## src/rtl/axi4lite_mst.sv

```systemverilog
// AXI4-Lite master: turns one command at a time into an AW/W/B or AR/R exchange
// and hands the slave's response back on a valid/ready result port.
module axi4lite_mst #(
  parameter int ADDR_WIDTH = 4,
  parameter int DATA_WIDTH = 32
) (
  input  logic                    i_aclk,
  input  logic                    i_rst,
  input  logic                    i_cmd_valid,
  output logic                    o_cmd_ready,
  input  logic                    i_cmd_write,
  input  logic [ADDR_WIDTH-1:0]   i_cmd_addr,
  input  logic [DATA_WIDTH-1:0]   i_cmd_wdata,
  input  logic [DATA_WIDTH/8-1:0] i_cmd_wstrb,
  output logic                    o_rsp_valid,
  input  logic                    i_rsp_ready,
  output logic                    o_rsp_write,
  output logic [DATA_WIDTH-1:0]   o_rsp_rdata,
  output logic [1:0]              o_rsp_resp,
  output logic [ADDR_WIDTH-1:0]   o_awaddr,
  output logic                    o_awvalid,
  input  logic                    i_awready,
  output logic [DATA_WIDTH-1:0]   o_wdata,
  output logic [DATA_WIDTH/8-1:0] o_wstrb,
  output logic                    o_wvalid,
  input  logic                    i_wready,
  input  logic [1:0]              i_bresp,
  input  logic                    i_bvalid,
  output logic                    o_bready,
  output logic [ADDR_WIDTH-1:0]   o_araddr,
  output logic                    o_arvalid,
  input  logic                    i_arready,
  input  logic [DATA_WIDTH-1:0]   i_rdata,
  input  logic [1:0]              i_rresp,
  input  logic                    i_rvalid,
  output logic                    o_rready
);

  typedef enum logic [2:0] {
    S_IDLE, S_WR_REQ, S_WR_RESP, S_RD_REQ, S_RD_RESP, S_RSP
  } state_t;

  localparam logic [ADDR_WIDTH-1:0] LO_MASK = ADDR_WIDTH'(3);

  state_t                  r_state, w_next;
  logic [ADDR_WIDTH-1:0]   r_addr;
  logic [DATA_WIDTH-1:0]   r_wdata;
  logic [DATA_WIDTH/8-1:0] r_wstrb;
  logic                    r_aw_done, r_w_done;
  logic                    r_rsp_write;
  logic [DATA_WIDTH-1:0]   r_rsp_rdata;
  logic [1:0]              r_rsp_resp;
  logic                    w_accept, w_aw_hs, w_w_hs;

  // All handshake outputs decode straight from registered state, so no VALID
  // ever waits on a READY and the READYs come up on state entry.
  assign o_cmd_ready = (r_state == S_IDLE);
  assign o_awvalid   = (r_state == S_WR_REQ) && !r_aw_done;
  assign o_wvalid    = (r_state == S_WR_REQ) && !r_w_done;
  assign o_bready    = (r_state == S_WR_RESP);
  assign o_arvalid   = (r_state == S_RD_REQ);
  assign o_rready    = (r_state == S_RD_RESP);
  assign o_rsp_valid = (r_state == S_RSP);

  assign o_awaddr    = r_addr;
  assign o_araddr    = r_addr;
  assign o_wdata     = r_wdata;
  assign o_wstrb     = r_wstrb;
  assign o_rsp_write = r_rsp_write;
  assign o_rsp_rdata = r_rsp_rdata;
  assign o_rsp_resp  = r_rsp_resp;

  assign w_accept = i_cmd_valid && o_cmd_ready;
  assign w_aw_hs  = o_awvalid && i_awready;
  assign w_w_hs   = o_wvalid && i_wready;

  always_ff @(posedge i_aclk) begin
    if (i_rst) r_state <= S_IDLE;
    else       r_state <= w_next;
  end

  always_comb begin
    w_next = r_state;
    case (r_state)
      S_IDLE:    if (i_cmd_valid) w_next = i_cmd_write ? S_WR_REQ : S_RD_REQ;
      // AW and W complete independently; leave once both are in, whichever order.
      S_WR_REQ:  if ((r_aw_done || w_aw_hs) && (r_w_done || w_w_hs)) w_next = S_WR_RESP;
      S_WR_RESP: if (i_bvalid)    w_next = S_RSP;
      S_RD_REQ:  if (i_arready)   w_next = S_RD_RESP;
      S_RD_RESP: if (i_rvalid)    w_next = S_RSP;
      S_RSP:     if (i_rsp_ready) w_next = S_IDLE;
      default:   w_next = S_IDLE;
    endcase
  end

  always_ff @(posedge i_aclk) begin
    if (i_rst) begin
      r_addr      <= '0;
      r_wdata     <= '0;
      r_wstrb     <= '0;
      r_aw_done   <= 1'b0;
      r_w_done    <= 1'b0;
      r_rsp_write <= 1'b0;
      r_rsp_rdata <= '0;
      r_rsp_resp  <= 2'b00;
    end else begin
      if (w_accept) begin
        r_addr    <= i_cmd_addr & ~LO_MASK;
        r_wdata   <= i_cmd_wdata;
        r_wstrb   <= i_cmd_wstrb;
        r_aw_done <= 1'b0;
        r_w_done  <= 1'b0;
      end
      if (w_aw_hs) r_aw_done <= 1'b1;
      if (w_w_hs)  r_w_done  <= 1'b1;
      // Writes leave rsp_rdata untouched so it still shows the last read.
      if (o_bready && i_bvalid) begin
        r_rsp_resp  <= i_bresp;
        r_rsp_write <= 1'b1;
      end
      if (o_rready && i_rvalid) begin
        r_rsp_resp  <= i_rresp;
        r_rsp_rdata <= i_rdata;
        r_rsp_write <= 1'b0;
      end
    end
  end

endmodule

```

## config.mk

```make
export PLATFORM = ihp-sg13g2
export DESIGN_NAME = axi4lite_mst
export DESIGN_NICKNAME = d
export VERILOG_FILES = /design/src/rtl/axi4lite_mst.sv
export SDC_FILE = /design/constraint.sdc
export NUM_CORES = 1
export LEC_CHECK = 0
export ABC_AREA = 0
export ABC_CLOCK_PERIOD_IN_PS = 1300
export BUFFER_PORTS_ARGS = -buffer_cell sg13g2_buf_2
export CAP_MARGIN = 20
export CORE_ASPECT_RATIO = 0.6
export CORE_MARGIN = 20
export CORE_UTILIZATION = 49
export DETAILED_ROUTE_END_ITERATION = 10
export PLACE_DENSITY = 0.81
export SETUP_SLACK_MARGIN = 0.15
export SYNTH_ARGS = -nofsm -noshare
export SYNTH_HDL_FRONTEND = slang
export SYNTH_SLANG_ARGS = --single-unit
```

## constraint.sdc

```tcl
create_clock -name i_aclk -period 1.3 [get_ports i_aclk]
set_input_delay 0.39 -clock i_aclk [delete_from_list [all_inputs] [get_ports i_aclk]]
set_output_delay 0.39 -clock i_aclk [all_outputs]
set_load 0.005 [all_outputs]
```

# After elaboration in Yosys (flattened, before gate mapping)
# Index checks and enable logic that the tools add are counted.
# classes
n_reduce_logical,18
mux,13
n_eq_ne,11
# ops
cell,n
$mux W3,6
$pmux W3 S6,1
$logic_and A1 B1 Y1,8
$eq A3 B2 Y1 const B,2
$eq A3 B3 Y1 const B,2
$mux W2,3
$ne A2 B1 Y1 const B,3
$ne A2 B2 Y1 const B,3
$reduce_and A6 Y1,1
$reduce_bool A2 Y1,3
$eq A3 B1 Y1 const B,1
$logic_not A3 Y1,1
$mux W1,3
$logic_not A1 Y1,2
$logic_or A1 B1 Y1,2
$reduce_or A2 Y1,1
# totals
regBits,78
input_bits,86

# Longest topological paths before layout
# Gate-level depths: netlist of run 1.
# logic_depth
ltp_word,7
depth_mapped,6
ltp_nobuf,4

# Least setup slack after synthesis of run 1
# No wires, ideal clock.
# synth_timing
path_kind,input to register
start,in i_rst
end,"reg r_rsp_rdata[10], in the netlist o_rsp_rdata[10]"
t_required_ns,1.168
arrival_ns,0.871
cell_stages,4
path_slack_ns,0.296
setup_time_ns,0.132
path_cell_list,buf_1 > buf_2 > buf_1 > a21oi_2
# synth_lines
element,line_no,text
"start, declared",8,"input logic i_rst,"
"end signal, assigned",123,r_rsp_rdata <= i_rdata;
"end, declared",51,logic [DATA_WIDTH-1:0] r_rsp_rdata;
# No word-level cell between the ends.

# Worst setup path after layout of run 1
# layout_timing
start,reg r_state[2]
end,out o_arvalid
# layout_between
elab_chain_cells,1
# layout_rtl
element,line_no,text
"start, declared",45,"state_t r_state, w_next;"
"start signal, assigned",79,else r_state <= w_next;
$eq A3 B2 Y1,61,assign o_arvalid = (r_state == S_RD_REQ);
"end, declared",31,"output logic o_arvalid,"
# No other way between the ends.

==> results of run 1 <==
[registers in the layout (all words and copies together) (netlist names), 2 cells and up]
name and flops:
o_wdata 32, o_wstrb 4, o_rsp_resp 2, r_state 3, o_araddr 2, o_rsp_rdata 32
[cell families (layout without fill, tap and decap cells)]
logic type      after synthesis  after routing  synth area share
simple gates                174            174             0.212
compound gates               87             87             0.143
flops                        78             78             0.563
buf+inv                      40            256            0.0722
mux                           3              3           0.00802
other cells                   2             82           0.00214
[metal layers]
metal	part of all wire	vias to the layer above
Metal4	0.012	0
Metal3	0.41	42
Metal5	0	-
Metal2	0.58	1502
Metal1	-	1819
[per-stage QoR]
step	cells	setup WS (ns)	total power, mW	TNS, ns
2_1_floorplan	464	0.296	5.01	0
5_1_grt	680	-0.00674	8.81	-0.00674
6_report	680	0.0653	8.46	0
4_1_cts	675	0.0588	8.44	0
3_5_place_dp	644	0.0906	5.68	0
3_3_place_gp	644	0.117	5.62	0
[power breakdown]
| part | internal, mW | switching, mW | total, mW |
|---|---|---|---|
| clock | 1.84 | 0.752 | 2.59 |
| sequential | 3.82 | 0.162 | 3.98 |
| combinational | 0.915 | 0.967 | 1.88 |
| total | 6.58 | 1.88 | 8.46 |
[final cells by class]
cell class | count | area, um2 | area share
repair buffers | 229 | 2110 | 0.215
clock buffers | 17 | 749 | 0.0763
tie cells | 82 | 595 | 0.0606
multi-input cells | 264 | 2480 | 0.253
flip-flops and latches | 78 | 3830 | 0.390
inverters | 8 | 43.5 | 0.00444
clock inverters | 2 | 10.9 | 0.00111
[layout by cell type (no fill, tap or decap), types with 2 or more instances in the layout]
cell	instances
sg13g2_buf_2	176
sg13g2_nand2_1	115
sg13g2_tiehi	78
sg13g2_dfrbpq_1	75
sg13g2_a21oi_1	46
sg13g2_buf_1	44
sg13g2_nand2_2	30
sg13g2_a21oi_2	29
sg13g2_buf_16	16
sg13g2_inv_1	10
sg13g2_buf_8	8
sg13g2_o21ai_1	6
sg13g2_and2_1	5
sg13g2_nor2_1	5
sg13g2_tielo	4
sg13g2_nor2_2	3
sg13g2_nand3_1	3
sg13g2_mux2_1	3
sg13g2_nand2b_1	3
sg13g2_a21o_1	3
sg13g2_dfrbpq_2	3
sg13g2_nor2b_2	2
sg13g2_a22oi_1	2
sg13g2_buf_4	2
[worst max-delay path, cell delays in order, from the launching register on]
cell and delay (ns):
sg13g2_dfrbpq_2 0.21, sg13g2_buf_1 0.10, sg13g2_nor2b_2 0.06, sg13g2_and2_1 0.11, sg13g2_buf_2 0.08
[what timing repair did]
item,in CTS,in global routing
pin swaps,2,3
endpoints found under the setup margin,20,42
setup buffers,12,5
gates resized for setup,14,10
[worst paths after layout]
kind,to,cells after the start,from,slack (ns)
worst max-delay path,o_arvalid,4,r_state[2],0.07
worst min-delay path,o_rsp_rdata[6],3,i_rdata[6],0.26
worst max register to register,o_rsp_rdata[16],7,r_state[2],0.18
worst min register to register,o_wdata[23],2,o_wdata[23],0.29
==> summary by stage, run 1 <==
Finish
The total inserted antenna cells is 0. The relative area change from synthesis to final layout is 44.7%. The number of fillers in the final layout is 579. The final-stage net count is 766. At the end of the flow the core is filled with cells to 0.744.

The area of all placed cells without fillers is 9820 um2. The share of post-route cells with drive strength above 1 is 0.400.

Pwr
The worst-case vdd ir drop is 12.3 mV. For this design the ratio of total power to cell area is 862 nW/um2. Summed over all cells, the static leakage comes to 286 nW.

Timing
The max-fanout violation count is 1. Setup violations remaining at the end of the flow were counted as 0. Final hold analysis gives a worst-case slack of 0.259 ns. At the pin with the least slew margin, the transition time is 0.195 ns.

The final hold violation count is 0. In the finished design, the share of the clock period the worst path needs comes to 0.950. The clock tree skew after final layout is 0.0105 ns. The clock period minus worst slack is 1.23 ns.

Setup repair after global routing could not meet its margin everywhere. The final-report max-slew violation count was 0. The worst slew slack as a fraction of its limit is 0.922. The fmax is 810 MHz.

Die
The floorplan die height is 131 um. The horizontal die dimension is 192 um. The die covers 25,200 um2. The design received a total of 0 well taps at floorplan. The number of rows created at floorplan is 23. In this run the count of I/O pins placed on the die edge is 172. The starting density of the core is 0.514. The floorplan core area is 13,200 um2.

Synthesis
For this run, the register share of the synthesized area comes to 0.563. The predominant post-synthesis flop cell is sg13g2_dfrbpq_1. The distinct cell type count after synthesis is 30. After synthesis, the most frequently instantiated cells are 116 x sg13g2_nand2_1, 78 x sg13g2_dfrbpq_1, 46 x sg13g2_a21oi_1, 29 x sg13g2_a21oi_2, 29 x sg13g2_nand2_2. The top cell type's share of synthesized area is 0.563. Summed over all instances, the cell type with the most area after synthesis is sg13g2_dfrbpq_1.

The cell area after synthesis is 6780 um2. The mean area per synthesized cell is 17.7 um2. Among all cell types in the netlist, the one instantiated most often is sg13g2_nand2_1. Synthesis inferred 78 register bits. By area the synthesized netlist is led by sg13g2_dfrbpq_1 56%, sg13g2_nand2_1 12%, sg13g2_a21oi_2 6.2%.

For this run, the number of Yosys warnings is 1. The number of instances in the synthesized netlist is 384.

Detailed routing
The total vias in the final route is 3,363. In the routed layout, each cell is associated on average with a via count of 4.95. The total length of routed Metal3 wires is 6.60 mm.

After detailed routing, the Metal4 layer carries 188 um of wire. The first-iteration detailed-routing DRC count is 127. Dividing the detail-routed wire length by the instance count gives 23.7 um. The final antenna-violating net count is 0.

The first-pass iteration count of the detailed router is 4. The remaining design rule violation count is 0. The final layout contains routed wiring with a total length of 16.1 mm. The Metal2 layer wirelength in the final routing is 9.31 mm.

Outcome
The run finished, with violations left. The final reports fail on max-fanout violations.

Global routing
The global router's overall resource usage is 0.0850. The number of global-route vias before repair is 3,550. The total overflow left after global routing is 0. For this run, global-route usage on Metal3 was measured as 0.130. The Metal2 demand-to-capacity share in global routing is 0.219. The first global-routing pass estimated 24.0 mm of wire.

The initial antenna violation count is 0. In this run the most used layer during global routing was Metal2. The Metal4 demand-to-capacity share in global routing is 0. Entering global routing, the biggest net connects 17 pins.

Setup path
In this run the worst path has a maximum fanout of 6. The critical path in this run is classified as flip-flop to primary output. Data on the critical path arrives at its endpoint at 0.84 ns.

The category of the worst setup path capture point is a primary output. STA classifies the critical path startpoint as a flip-flop. STA puts the critical path data required time at 0.91 ns.

CTS
The cell at the root of the clock tree is sg13g2_buf_8. For this design, the sink count on the clock tree is 78. The number of buffers on the longest clock path is 2. The clock-pin slew on the worst setup and hold paths is 0.03 ns. The count of hold buffers inserted by post-cts repair is 0. Buffers inserted during clock tree synthesis total 17. The CTS tree is built. The clock latency reported for the late side of the worst-skew pair is 0.29 ns. The H-tree depth is 4.

Job
Across the run, the number of max-cap violations was 0.

Min path
The worst hold path belongs to the class input pin to flip-flop.

Placement
The area after detailed placement is 8830 um2. At the end of routability-driven placement, the weighted congestion stood at 0.553. The post-DP HPWL is 13.0 mm. In this run the tool buffered the top-level ports with 165 buffer cells.
(Power assumes the default switching activity.)
==> run 2: changes to the inputs <==
- BUFFER_PORTS_ARGS: -buffer_cell sg13g2_buf_2 -> -buffer_cell sg13g2_buf_1
==> run 2 against run 1 <==
  * The run still ends with max-fanout violations unresolved
  * Total power is 2.6% higher
  * Worst setup slack worse by 0.018 ns
  * Sequential share of layout area is 0.96 points lower
  * Critical path depth is 1 higher
  * Global-route usage is 0.062 points lower
  * Non-clock buffer count is 11 higher
  * Highest routed layer unchanged
  * Clock skew is 0.0070 ns lower
  * Core utilization is 1.9 points higher
  * Combinational power is 12% higher
  * Count of clock-buffer cells in the layout stayed put
  * Hold slack better by 0.0033 ns
  * Final cell count is 1.6% higher
==> summary by stage, run 2 (same netlist as run 1, synthesis figures left out) <==
Die
The starting density of the core is 0.514 (unchanged). The floorplan die height is 131 um (unchanged). The area of the die came to 25,200 um2 (unchanged). The floorplan core area is 13,200 um2 (unchanged). The horizontal die dimension was 192 um (unchanged). The I/O pin count is 172 (unchanged). The number of rows created at floorplan is 23 (unchanged). The well-tap cell count is 0 (unchanged).

Placement
The final weighted congestion in routability-driven placement was 0.551 (-0.34%). The post-DP HPWL was 13.1 mm (+0.71%). The number of buffers inserted by port buffering is 165 (unchanged).

The area after detailed placement is 8590 um2 (-2.8%).

CTS
The number of buffers created by CTS is 17 (unchanged). The cell sitting at the root of the clock tree is a sg13g2_buf_8. The clock latency reported for the late side of the worst-skew pair is 0.29 ns (about the same).

The H-tree depth came to 4 (unchanged). TritonCTS built the clock tree. The clock-pin slew on the worst setup and hold paths came to 0.03 ns (about the same). The number of buffers on the longest clock path is 2 (unchanged). The clock sink count came to 78 (unchanged).

Detailed routing
The total routed wirelength is 16.8 mm (+4.5%). The final antenna-violating net count was 0 (unchanged). The routed length per instance is 24.3 um (+2.9%). The remaining design rule violation count is 0 (unchanged). The first-pass iteration count of the detailed router is 4 (unchanged). The total vias in the final route was 3,400 (+1.1%). The average via count per standard cell is 4.92 (-0.51%). The first-iteration detailed-routing DRC count was 187 (+47%).

Finish
The total inserted antenna cells came to 0 (unchanged). The final-stage net count was 777 (+1.4%). The sequential cell area was 3830 um2 (unchanged).

The multi-input combinational cell area is 2600 um2 (+4.8%). The area of all placed cells without fillers was 10,100 um2 (+2.5%). The relative area change from synthesis to final layout is 48.3%. The share of post-route cells with drive strength above 1 was 0.237 (-0.163).

The final cell utilization of the core came to 0.763 (+0.0187). The most common library cell in the layout ignoring fill and taps is sg13g2_buf_1. The number of fillers in the final layout is 590 (+1.9%). The top cell types in the final layout, fill and taps aside, are 195 x sg13g2_buf_1, 84 x sg13g2_nand2_1, 78 x sg13g2_tiehi.

Setup path
The maximum fanout along the worst path came to 5 (-1). Walking the worst path, the cells encountered are buf_2 -> nor2_2 -> nand2_2 -> nor2_1 -> buf_1. The critical setup path kind is flip-flop to primary output. The cell with the largest stage delay on the worst path is sg13g2_dfrbpq_2.

The critical path data arrival time is 0.86 ns (+0.02 ns). The category of the worst setup path capture point is a primary output. The type of origin of the critical path is a flip-flop. The cell depth of the worst flop-to-flop path was 10 (+3).

The critical path data required time is 0.91 ns (about the same). The delay contributed by the slowest stage of the critical path is 0.19 ns (-0.02 ns).

Timing
The worst slew slack as a fraction of its limit is 0.910 (-0.0122). Setup repair after global routing could not meet its margin everywhere. The final hold violation count is 0 (unchanged). The slew at the pin with the worst max-slew slack is 0.226 ns (+0.0305 ns). The number of setup violations in the final report is 0 (unchanged). The share of the cycle needed by the critical path after routing was 0.964 (+0.0141). The clock period minus worst slack was 1.25 ns (+0.0184 ns).

The fmax is 798 MHz (-1.5%). The clock tree skew after final layout came to 0.00354 ns (-0.00695 ns). The max-fanout violation count is 1 (unchanged). The final-report max-slew violation count came to 0 (unchanged).

Global routing
The number of global-route vias before repair is 3,553 (+0.085%). The Metal3 usage in global routing is 0.127 (-0.00290). The global router's overall resource usage was 0.0844 (-0.000623). The largest net degree at the start of global routing is 17 (unchanged). The wire length of the first global-routing pass is 24.1 mm (+0.36%).

The initial antenna violation count is 0 (unchanged). The overflow left after global routing is 0 (unchanged). The Metal4 demand-to-capacity share in global routing was 0 (unchanged). The Metal2 demand-to-capacity share in global routing is 0.220 (+0.000885).

The layer with the highest usage is Metal2.

Min path
The path class of the lowest-slack min-delay path is input pin to flip-flop. The worst hold path cell count was 3 (unchanged).

Job
The number of maximum-capacitance violations is 0 (unchanged).

Pwr
The power per cell area is 862 nW/um2 (about the same). The leakage power figure is 268 nW (-6.1%). The worst-case vdd ir drop came to 15.0 mV (+22%).

Outcome
The checks that failed: max-fanout violations. The run finished, with violations left.
[run 2: changes by cell type in the layout (fill, tap and decap cells not counted), moves of 3 or more]
| cell | change |
|---|---|
| sg13g2_buf_1 | +151 |
| sg13g2_a21oi_2 | +3 |
| sg13g2_buf_2 | -157 |
| sg13g2_nand2_2 | +31 |
| sg13g2_buf_16 | +3 |
| sg13g2_buf_8 | +13 |
| sg13g2_nand2_1 | -31 |
| sg13g2_a21oi_1 | -3 |
[run 2: layout make-up]
type                            instances  share of cell area
Multi-Input combinational cell        264               0.258
Clock inverter                          2             0.00108
Sequential cell                        78               0.380
Inverter                                8             0.00433
Timing Repair Buffer                  240               0.223
Tie cell                               82              0.0591
Clock buffer                           17              0.0745
[run 2: path summary, 6_finish.rpt]
check                        from              end  slack (ns)
setup reg to reg       r_state[1]  o_rsp_rdata[28]        0.15
hold reg to reg   o_rsp_rdata[13]  o_rsp_rdata[13]        0.29
setup / recovery       r_state[1]         o_wvalid        0.05
hold / removal    i_cmd_wdata[11]      o_wdata[11]        0.26
[run 2: worst max-delay path: cells and delay by family (launching register included)]
family	cells	cell delay (ns)
flops	1	0.19
buf+inv	2	0.19
simple gates	3	0.20
[run 2: what timing repair did]
action,4_1_cts,5_1_grt
hold buffers,0,0
pin swaps,4,36
setup buffers,11,16
gates resized for setup,20,73
endpoints found under the setup margin,32,54
[run 2: metal layers]
layer,vias up,share of wire,routed length [um]
Metal5,-,0,0
Metal4,0,0.016,266
Metal3,43,0.40,6740
Metal2,1525,0.58,9820
Metal1,1832,-,-
[run 2: per-stage QoR]
stage / std cells / hold slack (ns) / worst slack [ns] / power [mW] / TNS [ns]
2_1_floorplan: 464 / 0.283 / 0.296 / 5.01 / 0
6_report: 691 / 0.262 / 0.0469 / 8.68 / 0
3_3_place_gp: 645 / 0.282 / 0.0612 / 5.51 / 0
3_5_place_dp: 645 / 0.286 / 0.0353 / 5.58 / 0
5_1_grt: 691 / 0.243 / -0.00496 / 9.01 / -0.00955
4_1_cts: 675 / 0.246 / 0.0431 / 8.38 / 0
[run 2: power breakdown]
| part | internal (mW) | switching [mW] |
|---|---|---|
| logic | 1.05 | 1.04 |
| clock network | 1.84 | 0.760 |
| registers | 3.82 | 0.158 |
| total | 6.72 | 1.96 |
==> run 3: changes to the inputs <==
- BUFFER_PORTS_ARGS: -buffer_cell sg13g2_buf_1 -> not set
- CORE_UTILIZATION: 49 -> 60
- DONT_BUFFER_PORTS: not set -> 1
- PLACE_DENSITY: 0.81 -> 0.8
==> run 3 against run 2 <==
  * The flow still finishes with violations (max-fanout violations)
  * Critical path depth is 2 lower
  * Sequential share of layout area is 10 points higher
  * Clock skew is 0.00086 ns lower
  * Register-to-register slack better by 0.05 ns
  * Die area is 14% lower
  * Cell area is 21% lower
  * Total power is 19% lower
  * Global-route usage is 0.29 points higher
  * Largest cell class unchanged
  * Combinational power is 30% lower
==> summary by stage, run 3 (same netlist as run 1, synthesis figures left out) <==
Detailed routing
The total routed wirelength is 14.0 mm (-17%). The first-pass iteration count of the detailed router is 4 (unchanged). The total vias in the final route came to 2,727 (-20%). The remaining design rule violation count was 0 (unchanged). The first-iteration detailed-routing DRC count was 99 (-47%). The final antenna-violating net count came to 0 (unchanged). The routed length per instance is 27.6 um (+13%). The average via count per standard cell is 5.38 (+9.3%).

Global routing
The initial antenna violation count is 0 (unchanged). The global router's overall resource usage was 0.0872 (+0.00288). The number of global-route vias before repair is 2,863 (-19%). The largest net degree at the start of global routing is 78 (+61). The wire length of the first global-routing pass is 20.4 mm (-15%).

The overflow left after global routing is 0 (unchanged).

CTS
The cell sitting at the root of the clock tree is a sg13g2_buf_4. The number of buffers created by CTS came to 17 (unchanged). The clock sink count came to 78 (unchanged). The H-tree depth is 4 (unchanged). The clock latency reported for the late side of the worst-skew pair came to 0.33 ns (+0.04 ns). TritonCTS built the clock tree. The number of buffers on the longest clock path is 2 (unchanged).

The clock-pin slew on the worst setup and hold paths is 0.03 ns (about the same).

Setup path
The launching point of the worst reg2reg path is r_state[2]. The critical path depth was 3 (-2). The critical path is of the flip-flop to primary output type. The slowest stage of the critical path belongs to the cell sg13g2_dfrbpq_2. The cell depth of the worst flop-to-flop path is 8 (-2). The critical path goes through nor2b_2 -> buf_2 -> and2_2.

The combined buffer and inverter count along the critical path is 1 (-1). The most critical setup path has its endpoint at o_rready. The most critical setup path has its startpoint at r_state[2]. The dominant delay contributor by cell family on the critical path is simple AND/OR/NAND/NOR gates.

The minimum setup slack among reg-to-reg paths came to 0.20 ns (+0.05 ns). The critical path data required time is 0.91 ns (about the same). The delay contributed by the slowest stage of the critical path was 0.20 ns (about the same).

The category of the worst setup path capture point is a primary output. The endpoint identified for the worst register-to-register timing path is o_rsp_rdata[22]. The critical path data arrival time is 0.85 ns (about the same).

The maximum fanout along the worst path came to 4 (-1). STA classifies the critical path startpoint as a flip-flop.

Finish
The share of post-route cells with drive strength above 1 is 0.219 (-0.0184). In the layout the commonest cells are 115 x sg13g2_nand2_1, 78 x sg13g2_tiehi, 75 x sg13g2_dfrbpq_1. The final cell count without fillers is 507 (-27%). Relative to the synthesized area, the layout overhead comes to 16.7%. The area of all placed cells without fillers is 7910 um2 (-21%). Leaving out fill and tap cells, the most frequent cell in the layout is sg13g2_nand2_1. The final-stage net count came to 593 (-24%). The total inserted antenna cells was 0 (unchanged).

Pwr
The worst-case vdd ir drop was 25.8 mV (+72%). The share of total power in sequential cells is 0.575 (+0.117). The power spent charging and discharging nets is 1.59 mW (-19%). The combinational group share of total power was 0.208 (-0.034).

The clock group share of total power is 0.217 (-0.083). The internal power came to 5.43 mW (-19%). The net switching fraction of the power was 0.227 (+0.000719).

The leakage power figure is 225 nW (-16%). The power per cell area was 888 nW/um2 (+2.9%).

Timing
The final hold violation count was 0 (unchanged). The fmax is 805 MHz (+0.85%). The number of setup violations in the final report is 0 (unchanged). The clock tree skew after final layout is 0.00268 ns (-0.000857 ns). Setup repair after global routing could not meet its margin everywhere.

The worst-case setup margin in the final layout is 0.0575 ns (+0.0106 ns). The slew at the pin with the worst max-slew slack came to 0.189 ns (-0.0364 ns). The sum of negative setup slack came to 0 ns (unchanged). The clock period minus worst slack came to 1.24 ns (-0.0106 ns).

The worst slew slack as a fraction of its limit was 0.924 (+0.0145). The max-fanout violation count is 1 (unchanged). The final-report max-slew violation count was 0 (unchanged). The share of the cycle needed by the critical path after routing is 0.956 (-0.00813).

The final hold slack is 0.122 ns (-0.141 ns).

Die
The I/O pin count came to 172 (unchanged). The well-tap cell count is 0 (unchanged). The starting density of the core is 0.625 (+0.110).

The floorplan core area is 10,900 um2 (-18%). The number of rows created at floorplan is 21 (-8.7%). The floorplan die height is 122 um (-6.7%).

The horizontal die dimension was 177 um (-7.6%). The area of the die is 21,700 um2 (-14%).

Placement
The post-DP HPWL is 11.1 mm (-16%). The worst slack at placement is 0.0965 ns (+0.0612 ns). The area after detailed placement is 7230 um2 (-16%). The final weighted congestion in routability-driven placement is 0.572 (+3.9%).

The post-placement cell count came to 466 (-28%). The number of buffers inserted by port buffering is 0 (-100%).

Job
The number of maximum-capacitance violations is 0 (unchanged).

Outcome
The flow ran to the end, but the final reports show violations. The final reports fail on max-fanout violations.

Min path
The path class of the lowest-slack min-delay path is input pin to flip-flop.
-- run 3: changes by cell type in the layout (fill, tap and decap cells not counted), moves of 2 or more --
cell,previous run,this run
sg13g2_nand2_2,61,30
sg13g2_nor2_1,6,4
sg13g2_and2_2,0,2
sg13g2_nor2_2,2,4
sg13g2_buf_4,3,6
sg13g2_a21oi_1,43,46
sg13g2_buf_1,195,35
sg13g2_buf_16,19,0
sg13g2_buf_2,19,10
sg13g2_and2_1,5,3
sg13g2_a21oi_2,32,29
sg13g2_nand2_1,84,115
-- run 3: layer usage --
metal,vias to the layer above,track usage,wire (um)
Metal5,-,0,0
Metal4,0,0,137
Metal2,1229,0.228,7700
Metal3,30,0.135,6130
Metal1,1468,-,-
-- run 3: what timing repair did --
| action | 4_1_cts | 5_1_grt |
|---|---|---|
| hold buffers | 0 | 0 |
| setup buffers | 13 | 9 |
| pin swaps | 6 | 4 |
| resized for setup | 15 | 17 |
| setup endpoints to repair | 30 | 53 |
-- run 3: power by group through the flow --
stage,registers [mW],clock network (mW),logic (mW)
detailed placement,4.10,0,1.17
global route,4.08,1.65,1.61
CTS,4.05,1.57,1.33
global placement,4.09,0,1.13
finish,4.04,1.53,1.46
floorplan,3.98,0,1.03
-- run 3: stage by stage --
step                      total power [mW]  utilization
final                                 7.03        0.729
after global routing                  7.34        0.729
after CTS                             6.94        0.716
after detailed placement              5.27        0.666
after global placement                5.21        0.666
after floorplan                       5.01            -
-- run 3: final cells by class --
| type | count | area (um2) |
|---|---|---|
| clock inverter | 2 | 10.9 |
| inverter | 8 | 43.5 |
| multi-input combinational | 264 | 2490 |
| sequential | 78 | 3830 |
| fill | 497 | 2940 |
| clock buffer | 17 | 392 |
| timing repair buffer | 56 | 559 |
| tie | 82 | 595 |
-- run 3: worst min path at each step --
| stage | startpoint | to | cells past startpoint |
|---|---|---|---|
| final | i_rst | o_wdata[7] | 1 |
| after global routing | i_rdata[20] | o_rsp_rdata[20] | 2 |
| after global placement | o_wdata[1] | o_wdata[1] | 2 |
| after detailed placement | o_wdata[23] | o_wdata[23] | 2 |
| after floorplan | o_wdata[0] | o_wdata[0] | 2 |
| after CTS | i_rst | o_wdata[2] | 1 |
-- run 3: worst reg2reg max path, stage delays in order, from the launching register on --
cell             delay (ns)
sg13g2_dfrbpq_2        0.20
sg13g2_nor2b_2         0.12
sg13g2_buf_1           0.07
sg13g2_buf_1           0.08
sg13g2_and3_2          0.19
sg13g2_buf_8           0.11
sg13g2_buf_2           0.10
sg13g2_nand2_2         0.06
sg13g2_a21oi_2         0.06
